<file path="src/rtl/uart_tx_arbiter_if.sv">
// Byte handshake bundle between the two requesters, the arbiter and the UART TX.
// The arbiter sits on the slave modport; requesters and the UART model use master.
interface uart_tx_arbiter_if;
  logic       req0_valid;
  logic [7:0] req0_data;
  logic       req0_last;
  logic       req0_ready;
  logic       req1_valid;
  logic [7:0] req1_data;
  logic       req1_last;
  logic       req1_ready;
  logic       uart_send;
  logic [7:0] uart_tx_data;
  logic       uart_ready;

  modport slave (
    input  req0_valid, req0_data, req0_last,
    input  req1_valid, req1_data, req1_last,
    input  uart_ready,
    output req0_ready, req1_ready,
    output uart_send, uart_tx_data
  );

  modport master (
    output req0_valid, req0_data, req0_last,
    output req1_valid, req1_data, req1_last,
    output uart_ready,
    input  req0_ready, req1_ready,
    input  uart_send, uart_tx_data
  );
endinterface

</file>
<file path="src/rtl/uart_tx_arbiter.sv">
// Round-robin, frame-locked arbiter for the UART TX byte port with a shadowed
// runtime config (baud/parity/stopbit) applied only between frames while the UART is idle.
//
//  state     | meaning
//  ----------+-----------------------------------------------------------
//  S_IDLE    | no owner; apply pending config first, else grant a requester
//  S_SEND    | owner holds the port; accept its next byte when the UART is ready
//  S_SETTLE  | uart_send pulse issued; uart_ready ignored for SETTLE_CYC cycles
//  S_WAITRDY | wait for the UART to finish the byte; end frame on latched last
//  S_APPLY   | copy the shadow config to the live outputs
module uart_tx_arbiter #(
  parameter logic [31:0] DEF_BAUD     = 32'd115200,
  parameter logic        DEF_PARITY   = 1'b0,
  parameter logic [1:0]  DEF_STOPBIT  = 2'b11,
  parameter int          SETTLE_CYC   = 2,
  parameter int          LOCK_TIMEOUT = 1200
) (
  input  logic               clk,
  input  logic               rst_n,
  uart_tx_arbiter_if.slave   bus,
  input  logic               cfg_wr,
  input  logic [31:0]        cfg_baud_in,
  input  logic               cfg_parity_in,
  input  logic [1:0]         cfg_stopbit_in,
  output logic [31:0]        baud,
  output logic               parity,
  output logic [1:0]         stopbit,
  output logic               cfg_pending,
  output logic [1:0]         grant,
  output logic               busy,
  output logic               lock_err
);

  typedef enum logic [2:0] {
    S_IDLE, S_SEND, S_SETTLE, S_WAITRDY, S_APPLY
  } state_t;

  localparam logic [7:0]  SETTLE_LAST = 8'(SETTLE_CYC - 1);
  localparam logic [15:0] TO_LAST     = 16'(LOCK_TIMEOUT - 1);

  state_t      state, state_nx;
  logic        last_served;      // 1: req1 was served last, so req0 wins a tie
  logic [7:0]  settle_cnt;
  logic [15:0] to_cnt;
  logic        last_q;
  logic        uart_send_q;
  logic [7:0]  tx_data_q;
  logic [31:0] shadow_baud;
  logic        shadow_parity;
  logic [1:0]  shadow_stopbit;

  logic        owner_valid;
  logic [7:0]  owner_data;
  logic        owner_last;
  logic        pick1;
  logic        accept;
  logic        timeout;
  logic        do_grant;
  logic        frame_done;
  logic        do_apply;

  assign owner_valid = grant[1] ? bus.req1_valid : bus.req0_valid;
  assign owner_data  = grant[1] ? bus.req1_data  : bus.req0_data;
  assign owner_last  = grant[1] ? bus.req1_last  : bus.req0_last;
  assign pick1       = bus.req1_valid & (~bus.req0_valid | ~last_served);
  assign accept      = (state == S_SEND) & owner_valid & bus.uart_ready;
  assign timeout     = (state == S_SEND) & ~owner_valid & (to_cnt == TO_LAST);

  assign bus.req0_ready   = (state == S_SEND) & grant[0] & bus.req0_valid & bus.uart_ready;
  assign bus.req1_ready   = (state == S_SEND) & grant[1] & bus.req1_valid & bus.uart_ready;
  assign bus.uart_send    = uart_send_q;
  assign bus.uart_tx_data = tx_data_q;

  always_ff @(posedge clk) begin
    if (!rst_n) state <= S_IDLE;
    else        state <= state_nx;
  end

  always_comb begin
    state_nx   = state;
    do_grant   = 1'b0;
    frame_done = 1'b0;
    do_apply   = 1'b0;
    case (state)
      S_IDLE: begin
        if (cfg_pending && bus.uart_ready) begin
          state_nx = S_APPLY;
        end else if (bus.req0_valid || bus.req1_valid) begin
          state_nx = S_SEND;
          do_grant = 1'b1;
        end
      end
      S_SEND: begin
        if (accept)       state_nx = S_SETTLE;
        else if (timeout) state_nx = S_IDLE;
      end
      S_SETTLE: begin
        if (settle_cnt == SETTLE_LAST) state_nx = S_WAITRDY;
      end
      S_WAITRDY: begin
        if (bus.uart_ready) begin
          if (last_q) begin
            state_nx   = S_IDLE;
            frame_done = 1'b1;
          end else begin
            state_nx = S_SEND;
          end
        end
      end
      S_APPLY: begin
        state_nx = S_IDLE;
        do_apply = 1'b1;
      end
      default: state_nx = S_IDLE;
    endcase
  end

  always_ff @(posedge clk) begin
    if (!rst_n) begin
      uart_send_q    <= 1'b0;
      tx_data_q      <= 8'h00;
      last_q         <= 1'b0;
      settle_cnt     <= 8'd0;
      to_cnt         <= 16'd0;
      lock_err       <= 1'b0;
      grant          <= 2'b00;
      busy           <= 1'b0;
      last_served    <= 1'b1;
      baud           <= DEF_BAUD;
      parity         <= DEF_PARITY;
      stopbit        <= DEF_STOPBIT;
      shadow_baud    <= DEF_BAUD;
      shadow_parity  <= DEF_PARITY;
      shadow_stopbit <= DEF_STOPBIT;
      cfg_pending    <= 1'b0;
    end else begin
      uart_send_q <= accept;
      if (accept) begin
        tx_data_q <= owner_data;
        last_q    <= owner_last;
      end
      lock_err   <= timeout;
      settle_cnt <= (state == S_SETTLE) ? settle_cnt + 8'd1 : 8'd0;

      // Idle time only accrues while the owner has nothing to offer.
      if ((state == S_SEND) && !accept) begin
        if (!owner_valid) to_cnt <= to_cnt + 16'd1;
      end else begin
        to_cnt <= 16'd0;
      end

      if (do_grant) begin
        grant <= pick1 ? 2'b10 : 2'b01;
        busy  <= 1'b1;
      end else if (frame_done || timeout) begin
        grant       <= 2'b00;
        busy        <= 1'b0;
        last_served <= grant[1];
      end

      if (do_apply) begin
        baud    <= shadow_baud;
        parity  <= shadow_parity;
        stopbit <= shadow_stopbit;
      end
      if (cfg_wr) begin
        shadow_baud    <= cfg_baud_in;
        shadow_parity  <= cfg_parity_in;
        shadow_stopbit <= cfg_stopbit_in;
      end
      if (cfg_wr)        cfg_pending <= 1'b1;
      else if (do_apply) cfg_pending <= 1'b0;
    end
  end

endmodule

</file>
<file path="src/flat_wrapper.sv">
// flat-port wrapper written by rule: the top's interface ports become plain ports
module uart_tx_arbiter_flat 
#(
  parameter logic [31:0] DEF_BAUD     = 32'd115200,
  parameter logic        DEF_PARITY   = 1'b0,
  parameter logic [1:0]  DEF_STOPBIT  = 2'b11,
  parameter int          SETTLE_CYC   = 2,
  parameter int          LOCK_TIMEOUT = 1200
)
  (clk, rst_n, cfg_wr, cfg_baud_in, cfg_parity_in, cfg_stopbit_in, baud, parity, stopbit, cfg_pending, grant, busy, lock_err, bus_req0_valid, bus_req0_data, bus_req0_last, bus_req1_valid, bus_req1_data, bus_req1_last, bus_uart_ready, bus_req0_ready, bus_req1_ready, bus_uart_send, bus_uart_tx_data);
  uart_tx_arbiter_if bus_i ();
  input  logic clk;
  input  logic rst_n;
  input  logic cfg_wr;
  input  logic [31:0] cfg_baud_in;
  input  logic cfg_parity_in;
  input  logic [1:0] cfg_stopbit_in;
  output logic [31:0] baud;
  output logic parity;
  output logic [1:0] stopbit;
  output logic cfg_pending;
  output logic [1:0] grant;
  output logic busy;
  output logic lock_err;
  input wire logic [$bits(bus_i.req0_valid)-1:0] bus_req0_valid;
  input wire logic [$bits(bus_i.req0_data)-1:0] bus_req0_data;
  input wire logic [$bits(bus_i.req0_last)-1:0] bus_req0_last;
  input wire logic [$bits(bus_i.req1_valid)-1:0] bus_req1_valid;
  input wire logic [$bits(bus_i.req1_data)-1:0] bus_req1_data;
  input wire logic [$bits(bus_i.req1_last)-1:0] bus_req1_last;
  input wire logic [$bits(bus_i.uart_ready)-1:0] bus_uart_ready;
  output wire logic [$bits(bus_i.req0_ready)-1:0] bus_req0_ready;
  output wire logic [$bits(bus_i.req1_ready)-1:0] bus_req1_ready;
  output wire logic [$bits(bus_i.uart_send)-1:0] bus_uart_send;
  output wire logic [$bits(bus_i.uart_tx_data)-1:0] bus_uart_tx_data;
  assign bus_i.req0_valid = bus_req0_valid;
  assign bus_i.req0_data = bus_req0_data;
  assign bus_i.req0_last = bus_req0_last;
  assign bus_i.req1_valid = bus_req1_valid;
  assign bus_i.req1_data = bus_req1_data;
  assign bus_i.req1_last = bus_req1_last;
  assign bus_i.uart_ready = bus_uart_ready;
  assign bus_req0_ready = bus_i.req0_ready;
  assign bus_req1_ready = bus_i.req1_ready;
  assign bus_uart_send = bus_i.uart_send;
  assign bus_uart_tx_data = bus_i.uart_tx_data;
  uart_tx_arbiter #(.DEF_BAUD(DEF_BAUD), .DEF_PARITY(DEF_PARITY), .DEF_STOPBIT(DEF_STOPBIT), .SETTLE_CYC(SETTLE_CYC), .LOCK_TIMEOUT(LOCK_TIMEOUT)) u_core (.clk(clk), .rst_n(rst_n), .bus(bus_i), .cfg_wr(cfg_wr), .cfg_baud_in(cfg_baud_in), .cfg_parity_in(cfg_parity_in), .cfg_stopbit_in(cfg_stopbit_in), .baud(baud), .parity(parity), .stopbit(stopbit), .cfg_pending(cfg_pending), .grant(grant), .busy(busy), .lock_err(lock_err));
endmodule
</file>
<file path="config.mk">
export PLATFORM = ihp-sg13g2
export DESIGN_NAME = uart_tx_arbiter_flat
export DESIGN_NICKNAME = d
export VERILOG_FILES = /design/src/rtl/uart_tx_arbiter_if.sv /design/src/rtl/uart_tx_arbiter.sv /design/src/flat_wrapper.sv
export SDC_FILE = /design/constraint.sdc
export NUM_CORES = 1
export LEC_CHECK = 0
export BUFFER_PORTS_ARGS = -buffer_cell sg13g2_buf_2
export CAP_MARGIN = 30
export CORE_MARGIN = 24
export CORE_UTILIZATION = 25
export DETAILED_ROUTE_END_ITERATION = 8
export GPL_TIMING_DRIVEN = 0
export HOLD_SLACK_MARGIN = 0.05
export SETUP_SLACK_MARGIN = 0.15
export SYNTH_ARGS = -nofsm -noshare
export SYNTH_HDL_FRONTEND = slang
export SYNTH_SLANG_ARGS = --single-unit
export TNS_END_PERCENT = 20
</file>
<file path="constraint.sdc">
create_clock -name clk -period 1.3 [get_ports clk]
set_input_delay 0.13 -clock clk [delete_from_list [all_inputs] [get_ports clk]]
set_output_delay 0.13 -clock clk [all_outputs]
set_load 0.01 [all_outputs]
</file>
* Word-level counts from Yosys, hierarchy flattened
Cells that the tools add are included.
Storage, ports and cells: memories kept 0, logic and storage cells 82, bits in latches 0, output and inout port bits 51, memory bits (read-only) 0, bits in writable memories 0, register bits 113
Operators by class: bitwise operators 16, multipliers 0, $add $sub $neg 2, div/mod/pow operators 0, shift-type cells 0, $lt $le $gt $ge 0, eq/ne operators 10, multiplexer cells 25, reductions and logical operators 12
Operators with widths (number):
- 3-bit two-way mux | 6
- 16-bit by 1-bit adder with 16-bit output (second input constant) | 1
- 16-bit by 11-bit == test with 1-bit output (second input constant) | 1
- 1-bit two-way mux | 14
- 3-bit case mux with 4 select lines | 1
- 1-bit AND | 11
- 8-bit by 1-bit adder with 8-bit output (second input constant) | 1
- 8-bit by 1-bit == test with 1-bit output (second input constant) | 1
- 8-bit two-way mux | 1
- 3-bit by 2-bit == test with 1-bit output (second input constant) | 2
- 2-bit two-way mux | 3
- 3-bit by 1-bit inequality test with 1-bit output (second input constant) | 2
- 2-bit AND reduction | 3
- 1-bit NOT | 4
- 4-bit AND reduction | 1
- 2-bit nonzero test | 2
- 3-bit by 1-bit == test with 1-bit output (second input constant) | 1
- 3-bit == test (second input constant) | 1
- 3-bit logical NOT | 1
- 1-bit logical AND | 2
- 1-bit logical OR | 2
- 2-bit by 1-bit inequality test with 1-bit output (second input constant) | 1
- 2-bit inequality test (second input constant) | 1
- 1-bit logical NOT | 1
- 1-bit OR | 1

* Depth between registers and ports, before layout
Gate-level depths: netlist of the first run.
word-level depth 7, depth in mapped cells 8

* Least setup slack after synthesis of the first run
Ideal clock, no wire load.
path type register -> register, start point register u_core.grant[1], end point register u_core.to_cnt[11], clock period less this slack 1.153 ns, data required time 1.180 ns, path slack 0.147 ns, library setup time 0.120 ns, arrival time 1.033 ns, cell stages (with the launch flop) 7, cells stage by stage dfrbpq_1 -> mux2_1 -> buf_4 -> nor3_2 -> nand4_1 -> xor2_1 -> nor2_2
Between the ends: cells in the longest elaborated chain, start to end 6
RTL lines:
- from (decl) | line uart_tx_arbiter.sv:29 | output logic [1:0] grant,
- from (signal assigned) | line uart_tx_arbiter.sv:153 | grant <= pick1 ? 2'b10 : 2'b01;
- 1-bit two-way mux (*) | line uart_tx_arbiter.sv:62 | assign owner_valid = grant[1] ? bus.req1_valid : bus.req0_valid;
- 1-bit AND (2 in a row) | line uart_tx_arbiter.sv:66 | assign accept = (state == S_SEND) & owner_valid & bus.uart_ready;
- 1-bit logical NOT | line uart_tx_arbiter.sv:146 | if ((state == S_SEND) && !accept) begin
- 1-bit logical AND | line uart_tx_arbiter.sv:146
- 2-bit AND reduction (no line)
- to (signal assigned) | line uart_tx_arbiter.sv:147 | if (!owner_valid) to_cnt <= to_cnt + 16'd1;
- to (decl) | line uart_tx_arbiter.sv:44 | logic [15:0] to_cnt;
Every way passes the cells marked *; elsewhere a longest branch is shown, timed or not. A chain may end at the register's enable or synchronous reset.

* Worst setup path in the final report of the first run
start point register u_core.state[1], end point output bus_req1_ready
Between the ends: cells in the longest elaborated chain, start to end 4
RTL lines:
- from (decl) | line uart_tx_arbiter.sv:41 | state_t state, state_nx;
- from (signal assigned) | line uart_tx_arbiter.sv:76 | else state <= state_nx;
- 3-bit by 1-bit == test with 1-bit output | line uart_tx_arbiter.sv:70 | assign bus.req1_ready = (state == S_SEND) & grant[1] & bus.req1_valid & bus.uart_ready;
- 1-bit AND (3 in a row) | line uart_tx_arbiter.sv:70
- to (decl) | line flat_wrapper.sv:33 | output wire logic [$bits(bus_i.req1_ready)-1:0] bus_req1_ready;
Every way passes these cells.

==> flow_summary.yaml, run 1 <==
critical_path:
  path_buf_inv: 3
  critPathSlowestCell: "dfrbpq_1"
  r2r_end: "u_core.to_cnt[10]"
  crit_chain: "buf_2, buf_8, nor2b_2, and2_2, and3_1, buf_2"
  path_delay_family: "simple AND/OR/NAND/NOR gates"
  cp-end-kind: "primary output"
  required_ps: 1170
  path_max_fanout: 6
  rrSetupSlack_ps: 100
  startpoint_type: "register"
  crit_arrival_ps: 1080
  cp_slowest_stage_delay_ps: 160
  critPathKind: "reg2out"
  r2r-start: "u_core.grant[1]"
  ff2ff_path_depth: 8
  critPathMostFrequentCell: "buf_2"
floorplan:
  die_area_mm2: 0.0583
  fp-row-count: 50
  tapCellCount: 0
  pin_count: 110
  start_util_pct: 25.6
  core_mm2: 0.0365
  die_w_um: 241
  die_h_um: 241
pwr:
  p_total_w: 0.0107
  swShare_pct: 17.1
  power_density_mw_per_mm2: 755
  pwr-share-clk_pct: 47.7
  pwr-share-seq_pct: 45.5
  peakVddDrop_uv: 17100
  power_frac_comb_pct: 6.9
  p_leak_nw: 1480
  p_sw_w: 0.00183
  p_int_w: 0.00889
detailed_routing:
  drt_pre_antenna_iters: 4
  vias_per_cell: 5.02
  totalWireLength_mm: 23.5
  via_count: 4638
  wl_per_cell_um: 25.4
  drc: 0
  ant_nets: 0
  drtIter0Drc: 157
timing:
  max_freq_mhz: 824
  max_slew_margin_pct: 89.6
  timing.final.crit_share_pct: 93.3
  clock_skew_ps: 11.2
  tightest_slew_ps: 262
  setup_viol: 0
  drv_fanout: 1
  final.setup.worst_slack_ps: 86.8
  rsz0062_at_grt: "yes"
  period_needed_ps: 1210
  report.final.slew_viol_count: 0
  setup_tns_ps: 0
  hold_viol: 0
cells_and_area:
  fin_area_mm2: 0.0142
  finish.utilization_pct: 38.9
  final_common_cell: "nand2_1"
  area_growth_pct: 51.9
  layout_common_cells: "nand2_1 (122), buf_2 (119), tiehi (113)"
  antennaDiodeCount: 0
  drive_gt1_share_pct: 21.8
  final_net_count: 970
synth:
  syn_inst: 540
  synth_area_per_cell_um2: 17.3
  syn_area_mm2: 0.00935
  synth_seq_cells: 113
  ys_seq_area_share_pct: 59.2
  yosysUniqueCellTypes: 29
  synth_warnings: 1
placement:
  placed_area_mm2: 0.0113
  dpl_worst_slack_ps: -387
  gp_congestion: 0.535
  hpwl_mm: 17.2
  port_buffers: 107
cts:
  worstSkewPairLatency_ps: 370
  root_buffer: "buf_8"
  cts_made_buffers: 49
  cts_sinks: 113
  clkTransAtPathRegs_ps: 20
  cts_max_level: 5
  cts_buffer_depth: 3
  cts_tree: "done"
status:
  violations: "max-fanout violations"
  status: "finished with violations"
grt:
  grt_pass1_wl_mm: 35.3
  gr-total-overflow: 0
  grt_max_degree: 17
  grtUsageTotal_pct: 5.43
  antenna_found_initial: 0
  first_global_vias: 4996
min_path:
  hold_end: "u_core.bus.uart_tx_data[1]"
  min_from: "bus_req0_data[1]"
  hold_depth: 4
  hp-class: "in2reg"
flow_run:
  cap_violations: 0
==> metal layers <==
layer / wire length [um] / share of wire, % / track usage, % / up-vias
Metal4: 184 / 0.78 / 0 / 0
Metal2: 13500 / 57 / 14.0 / 2090
Metal1: - / - / - / 2511
Metal3: 9820 / 42 / 8.35 / 37
Metal5: 0 / 0 / 0 / -
==> through the flow <==
step | cells | hold WS [ps]
finish | 924 | 60.5
global route | 924 | 70.2
CTS | 919 | 50.6
detailed placement | 788 | 283
global placement | 759 | 279
floorplan | 652 | 231
==> flip-flops by register name, indices dropped and copies added, names as in the netlist, 2 cells and up <==
signal                   flops
u_core.baud                 32
u_core.shadow_baud          32
u_core.to_cnt               16
u_core.bus.uart_tx_data      8
u_core.settle_cnt            8
u_core.state                 3
u_core.grant                 2
u_core.shadow_stopbit        2
u_core.stopbit               2
==> power groups by stage <==
stage	clock, W	sequential (W)	combinational, W
2_1_floorplan	0	0.00490	0.000308
3_3_place_gp	0	0.00490	0.000510
3_5_place_dp	0	0.00491	0.000543
4_1_cts	0.00519	0.00487	0.000717
5_1_grt	0.00540	0.00488	0.000809
6_report	0.00511	0.00487	0.000734
==> worst min-delay path: stages <==
cell and delay [ps]:
buf_2 60, mux2_1 110, nor2_1 60, nor3_1 40
==> synth_stat cells <==
cell type  instances  share of area, %
nand2_1          123               9.5
a21o_1             1              0.14
inv_1              7              0.41
buf_4              3              0.47
or2_1              1             0.097
mux2_1            10               1.9
nand2b_1          38               3.7
tiehi              1             0.078
nand3b_1           1              0.14
nand4_1            9               1.0
a21oi_1           62               6.0
and2_1             8              0.78
o21ai_1            8              0.78
buf_2              6              0.58
dfrbpq_1         113                59
nor2b_1           13               1.3
buf_1             26               2.0
a22oi_1            1              0.12
nand3_1           22               2.1
and3_1             4              0.54
nor2_1            39               3.0
a21oi_2            1              0.16
nor3_1            11               1.1
xor2_1            14               2.2
nor2_2             2              0.23
nor3_2             1              0.17
xnor2_1            8               1.2
nor4_1             3              0.35
and4_1             4              0.62
==> cell type report <==
cell class,instances,area [um2]
buffer,35,336
multi-input combinational,384,3510
inverter,7,38.1
fill,2294,22300
clock buffer,49,1500
tie,113,820
clock inverter,15,81.6
sequential,113,5540
timing repair buffer,208,2370
==> cell families after synthesis <==
kind of cell | after synthesis | share of synthesized area (%)
flip-flops | 113 | 59.2
buffers and inverters | 42 | 3.47
AND/OR/NAND/NOR | 279 | 24.7
other | 1 | 0.0776
multiplexers | 10 | 1.94
XOR/XNOR | 22 | 3.41
AO/OA/AOI/OAI | 73 | 7.20
==> how the worst max path moves through the flow <==
stage / start / to / cells past startpoint
CTS: u_core.state[1] / bus_req1_ready / 6
global route: u_core.to_cnt[4] / u_core.state[0] / 6
finish: u_core.state[1] / bus_req1_ready / 6
detailed placement: u_core.grant[1] / u_core.bus.uart_tx_data[4] / 10
floorplan: u_core.grant[1] / u_core.last_served / 6
global placement: u_core.grant[1] / u_core.to_cnt[15] / 6
==> repair_timing <==
item                       in CTS  in global routing
setup buffers                  17                  5
hold buffers                   50                  0
setup endpoints to repair      69                 56
pin swaps                       6                  7
resized for setup              43                 14
hold endpoints to repair       44                  0
(Power assumes the default switching activity.)
==> run 2: changes to the inputs <==
Settings changed: PLACE_DENSITY from default to 0.51, SLEW_MARGIN from default to 10.
Clock period 1.3 ns to 1.29 ns, I/O delays scaled along.
==> flow_summary.yaml, run 2 (same netlist as run 1, synthesis figures left out) <==
min_path:
  hold_end: "u_core.baud[14]"
  hold_depth: 3
  min_from: "rst_n"
  hp-class: "in2reg"
floorplan:
  fp-row-count: 50
  start_util_pct: 25.6
  die_area_mm2: 0.0583
  pin_count: 110
  core_mm2: 0.0365
  die_w_um: 241
  die_h_um: 241
  tapCellCount: 0
placement:
  hpwl_mm: 16.7
  port_buffers: 107
  gp_congestion: 0.525
  dpl_worst_slack_ps: -367
timing:
  drv_fanout: 1
  tightest_slew_ps: 323
  clock_skew_ps: 30.5
  rsz0062_at_grt: "yes"
  period_needed_ps: 1210
  setup_tns_ps: 0
  setup_viol: 0
  report.final.slew_viol_count: 0
  hold_viol: 0
  max_freq_mhz: 825
  timing.final.crit_share_pct: 94.0
  max_slew_margin_pct: 87.1
  final.setup.worst_slack_ps: 77.3
cells_and_area:
  multi_input_area_mm2: 0.00355
  drive_gt1_share_pct: 22.8
  layout_common_cells: "nand2_1 (121), buf_2 (114), tiehi (113)"
  register_area_mm2: 0.00554
  n_fill_cell: 2296
  area_growth_pct: 56.0
  final_common_cell: "nand2_1"
  top_regs: "u_core.baud (32), u_core.shadow_baud (32), u_core.to_cnt (16)"
  final_net_count: 982
  antennaDiodeCount: 0
cts:
  cts_buffer_depth: 3
  cts_made_buffers: 49
  cts_tree: "done"
  cts_sinks: 113
  clkTransAtPathRegs_ps: 20
  cts_max_level: 5
  root_buffer: "buf_8"
  worstSkewPairLatency_ps: 380
critical_path:
  crit_arrival_ps: 1080
  cp-end-kind: "primary output"
  required_ps: 1160
  r2r_end: "u_core.to_cnt[11]"
  critPathKind: "reg2out"
  ff2ff_path_depth: 6
  rrSetupSlack_ps: 80
  path_max_fanout: 5
  path_buf_inv: 2
  startpoint_type: "register"
  path_delay_family: "simple AND/OR/NAND/NOR gates"
  cp_slowest_stage_delay_ps: 180
  crit_chain: "buf_8, nor2b_2, and2_2, and3_1, buf_2"
  critPathSlowestCell: "dfrbpq_1"
  r2r-start: "u_core.to_cnt[1]"
pwr:
  peakVddDrop_uv: 16900
  p_int_w: 0.00902
  pwr-share-seq_pct: 45.1
  power_density_mw_per_mm2: 745
  p_sw_w: 0.00186
  p_leak_nw: 1470
  swShare_pct: 17.1
  power_frac_comb_pct: 7.4
  pwr-share-clk_pct: 47.5
grt:
  busiest_layer: "Metal2"
  grt_max_degree: 17
  globalRoutemetal4Util_pct: 0
  grtUsageTotal_pct: 5.32
  use_metal2_pct: 13.3
  grt_pass1_wl_mm: 34.1
  first_global_vias: 4898
  antenna_found_initial: 0
  grtUsagemetal3_pct: 8.48
  gr-total-overflow: 0
detailed_routing:
  drc: 0
  wl_metal2_mm: 13.2
  drt_pre_antenna_iters: 4
  wl_metal4_um: 106
  vias_per_cell: 4.98
  totalWireLength_mm: 23.1
  metal3WireLength_mm: 9.79
  via_count: 4658
  drtIter0Drc: 184
  ant_nets: 0
  wl_per_cell_um: 24.6
flow_run:
  cap_violations: 0
status:
  violations: "max-fanout violations"
  status: "finished with violations"
run 2: cell count changes in the layout (fill, tap and decap cells not counted), moves of 3 or more:
cell and change:
a21oi_1 -3, a21oi_2 +3, buf_2 -5, buf_4 -7, buf_8 +13, dlygate4sd3_1 +11
run 2: repair_timing:
item,4_1_cts,5_1_grt
endpoints found under the setup margin,69,63
pin swaps,5,20
setup buffers,12,11
resized for setup,38,46
hold buffers,51,10
endpoints found under the hold margin,45,13
run 2: how the worst max path moves through the flow:
stage	depth (start not counted)	slack, ps	end	start
after floorplan	6	160	u_core.last_served	u_core.grant[1]
after global placement	6	20	u_core.to_cnt[15]	u_core.grant[1]
after detailed placement	10	-370	u_core.bus.uart_tx_data[2]	u_core.grant[1]
after CTS	6	70	bus_req1_ready	u_core.state[1]
after global routing	6	-60	bus_req1_ready	u_core.state[1]
final	5	80	bus_req1_ready	u_core.state[0]
run 2: power by group through the flow:
stage / sequential, W / clock (W) / combinational (W)
after floorplan: 0.00494 / 0 / 0.000311
after global placement: 0.00494 / 0 / 0.000523
after detailed placement: 0.00494 / 0 / 0.000551
after CTS: 0.00491 / 0.00524 / 0.000713
after global routing: 0.00492 / 0.00547 / 0.000887
final: 0.00491 / 0.00516 / 0.000806
run 2: worst min-delay path, cell delays in order:
cell	delay (ps)
buf_2	90
buf_1	100
nand3_1	40
run 2: area by class of cell:
cell class,instances,area share (%)
Multi-Input combinational cell,384,24.3
Clock inverter,15,0.560
Clock buffer,49,10.3
Inverter,7,0.298
Sequential cell,113,38.0
Timing Repair Buffer,220,17.8
Tie cell,113,5.62
Buffer,35,3.10
run 2: layer usage:
| metal | part of all wire [%] | up-vias |
|---|---|---|
| Metal1 | - | 2546 |
| Metal2 | 57 | 2088 |
| Metal3 | 42 | 24 |
| Metal4 | 0.46 | 0 |
| Metal5 | 0 | - |
run 2: metrics by stage:
| stage | util [%] | total power [W] | hold slack [ps] | instance area (um2) | std cells |
|---|---|---|---|---|---|
| 5_1_grt | 40.0 | 0.0113 | 61.3 | 14600 | 936 |
| 2_1_floorplan | - | 0.00525 | 230 | 10200 | 652 |
| 3_3_place_gp | 30.5 | 0.00546 | 279 | 11100 | 759 |
| 3_5_place_dp | 31.1 | 0.00549 | 281 | 11300 | 788 |
| 6_report | 40.0 | 0.0109 | 69.9 | 14600 | 936 |
| 4_1_cts | 38.5 | 0.0109 | 50.8 | 14000 | 915 |
==> run 3: changes to the inputs <==
Settings changed: CORE_ASPECT_RATIO from default to 1.1.
==> flow_summary.yaml, run 3 (same netlist as run 1, synthesis figures left out) <==
status:
  status: "finished with violations"
  violations: "max-fanout violations"
critical_path:
  rrSetupSlack_ps: 100
  crit_arrival_ps: 1070
  ff2ff_path_depth: 6
  critPathKind: "reg2out"
  path_max_fanout: 3
  r2r_end: "u_core.to_cnt[11]"
  cp-end-kind: "primary output"
  r2r-start: "u_core.to_cnt[2]"
  startpoint_type: "register"
  required_ps: 1160
timing:
  drv_fanout: 1
  setup_viol: 0
  rsz0062_at_grt: "yes"
  hold_viol: 0
  worst_hold_slack_ps: 68.9
  period_needed_ps: 1200
  setup_tns_ps: 0
  final.setup.worst_slack_ps: 89.0
  clock_skew_ps: 30.9
  max_slew_margin_pct: 89.1
  report.final.slew_viol_count: 0
  tightest_slew_ps: 274
  max_freq_mhz: 833
  timing.final.crit_share_pct: 93.1
cells_and_area:
  layout_common_cells: "nand2_1 (120), buf_2 (115), tiehi (113)"
  n_fill_cell: 2338
  final_common_cell: "nand2_1"
  final_net_count: 975
  area_growth_pct: 54.2
  top_regs: "u_core.baud (32), u_core.shadow_baud (32), u_core.to_cnt (16)"
  antennaDiodeCount: 0
  drive_gt1_share_pct: 22.7
  finish.utilization_pct: 39.1
min_path:
  hold_depth: 3
  hold_end: "u_core.baud[9]"
  min_from: "rst_n"
  hp-class: "in2reg"
cts:
  cts_tree: "done"
  worstSkewPairLatency_ps: 380
  cts_sinks: 113
  root_buffer: "buf_8"
  cts_made_buffers: 49
  cts_max_level: 5
  clkTransAtPathRegs_ps: 20
  cts_buffer_depth: 3
floorplan:
  start_util_pct: 25.3
  pin_count: 110
  die_h_um: 251
  tapCellCount: 0
  core_mm2: 0.0369
  fp-row-count: 53
  die_w_um: 232
  die_area_mm2: 0.0583
flow_run:
  cap_violations: 0
grt:
  first_global_vias: 4915
  antenna_found_initial: 0
  grtUsageTotal_pct: 5.29
  grt_pass1_wl_mm: 34.0
  grt_max_degree: 17
  gr-total-overflow: 0
detailed_routing:
  drt_pre_antenna_iters: 4
  totalWireLength_mm: 22.8
  wl_per_cell_um: 24.5
  drtIter0Drc: 163
  vias_per_cell: 4.89
  ant_nets: 0
  via_count: 4539
  drc: 0
pwr:
  p_total_w: 0.0108
  power_density_mw_per_mm2: 751
  peakVddDrop_uv: 14700
  p_leak_nw: 1500
placement:
  gp_congestion: 0.518
  hpwl_mm: 16.7
  dpl_worst_slack_ps: -373
  port_buffers: 107
==> run 3: critical path: stages, from the launching register on <==
cell and delay, ps:
dfrbpq_1 180, buf_8 80, nor2b_2 100, and2_2 130, and3_1 120, buf_2 80
==> run 3: area by class of cell <==
class,instances,area [um2],share of cell area [%]
Sequential cell,113,5540,38.4
Multi-Input combinational cell,384,3550,24.6
Timing Repair Buffer,213,2510,17.4
Clock buffer,49,1500,10.4
Tie cell,113,820,5.69
Buffer,35,381,2.64
Clock inverter,15,81.6,0.566
Inverter,7,38.1,0.264
==> run 3: per-layer routing <==
layer	track usage, %	vias up	wire [um]
Metal5	0	-	0
Metal4	0.0531	0	149
Metal3	8.53	25	9890
Metal2	13.1	1986	12700
Metal1	-	2528	-
==> run 3: report_power, final <==
group | switching [W] | internal (W) | total (W)
logic | 0.000349 | 0.000406 | 0.000755
registers | 0.0000409 | 0.00487 | 0.00491
clock network | 0.00146 | 0.00371 | 0.00517
==> run 3: timing repair <==
action                     4_1_cts  5_1_grt
resized for setup               45       27
pin swaps                        5       29
hold buffers                    47       11
setup endpoints to repair       69       63
hold endpoints to repair        43       12
setup buffers                   14        5
==> run 3: worst max path at each step <==
stage	start	to	slack, ps	cells after the start
detailed placement	u_core.grant[1]	u_core.bus.uart_tx_data[4]	-370	10
finish	u_core.state[0]	bus_req1_ready	90	5
global placement	u_core.grant[1]	u_core.to_cnt[11]	30	6
global route	u_core.state[0]	bus_req1_ready	-30	5
CTS	u_core.state[1]	bus_req1_ready	80	6
floorplan	u_core.grant[1]	u_core.last_served	160	6
==> run 3: metrics by stage <==
stage                     std cells  cell area [um2]
after floorplan                 652            10200
after global placement          759            11100
after detailed placement        788            11300
after CTS                       913            14000
after global routing            929            14400
final                           929            14400
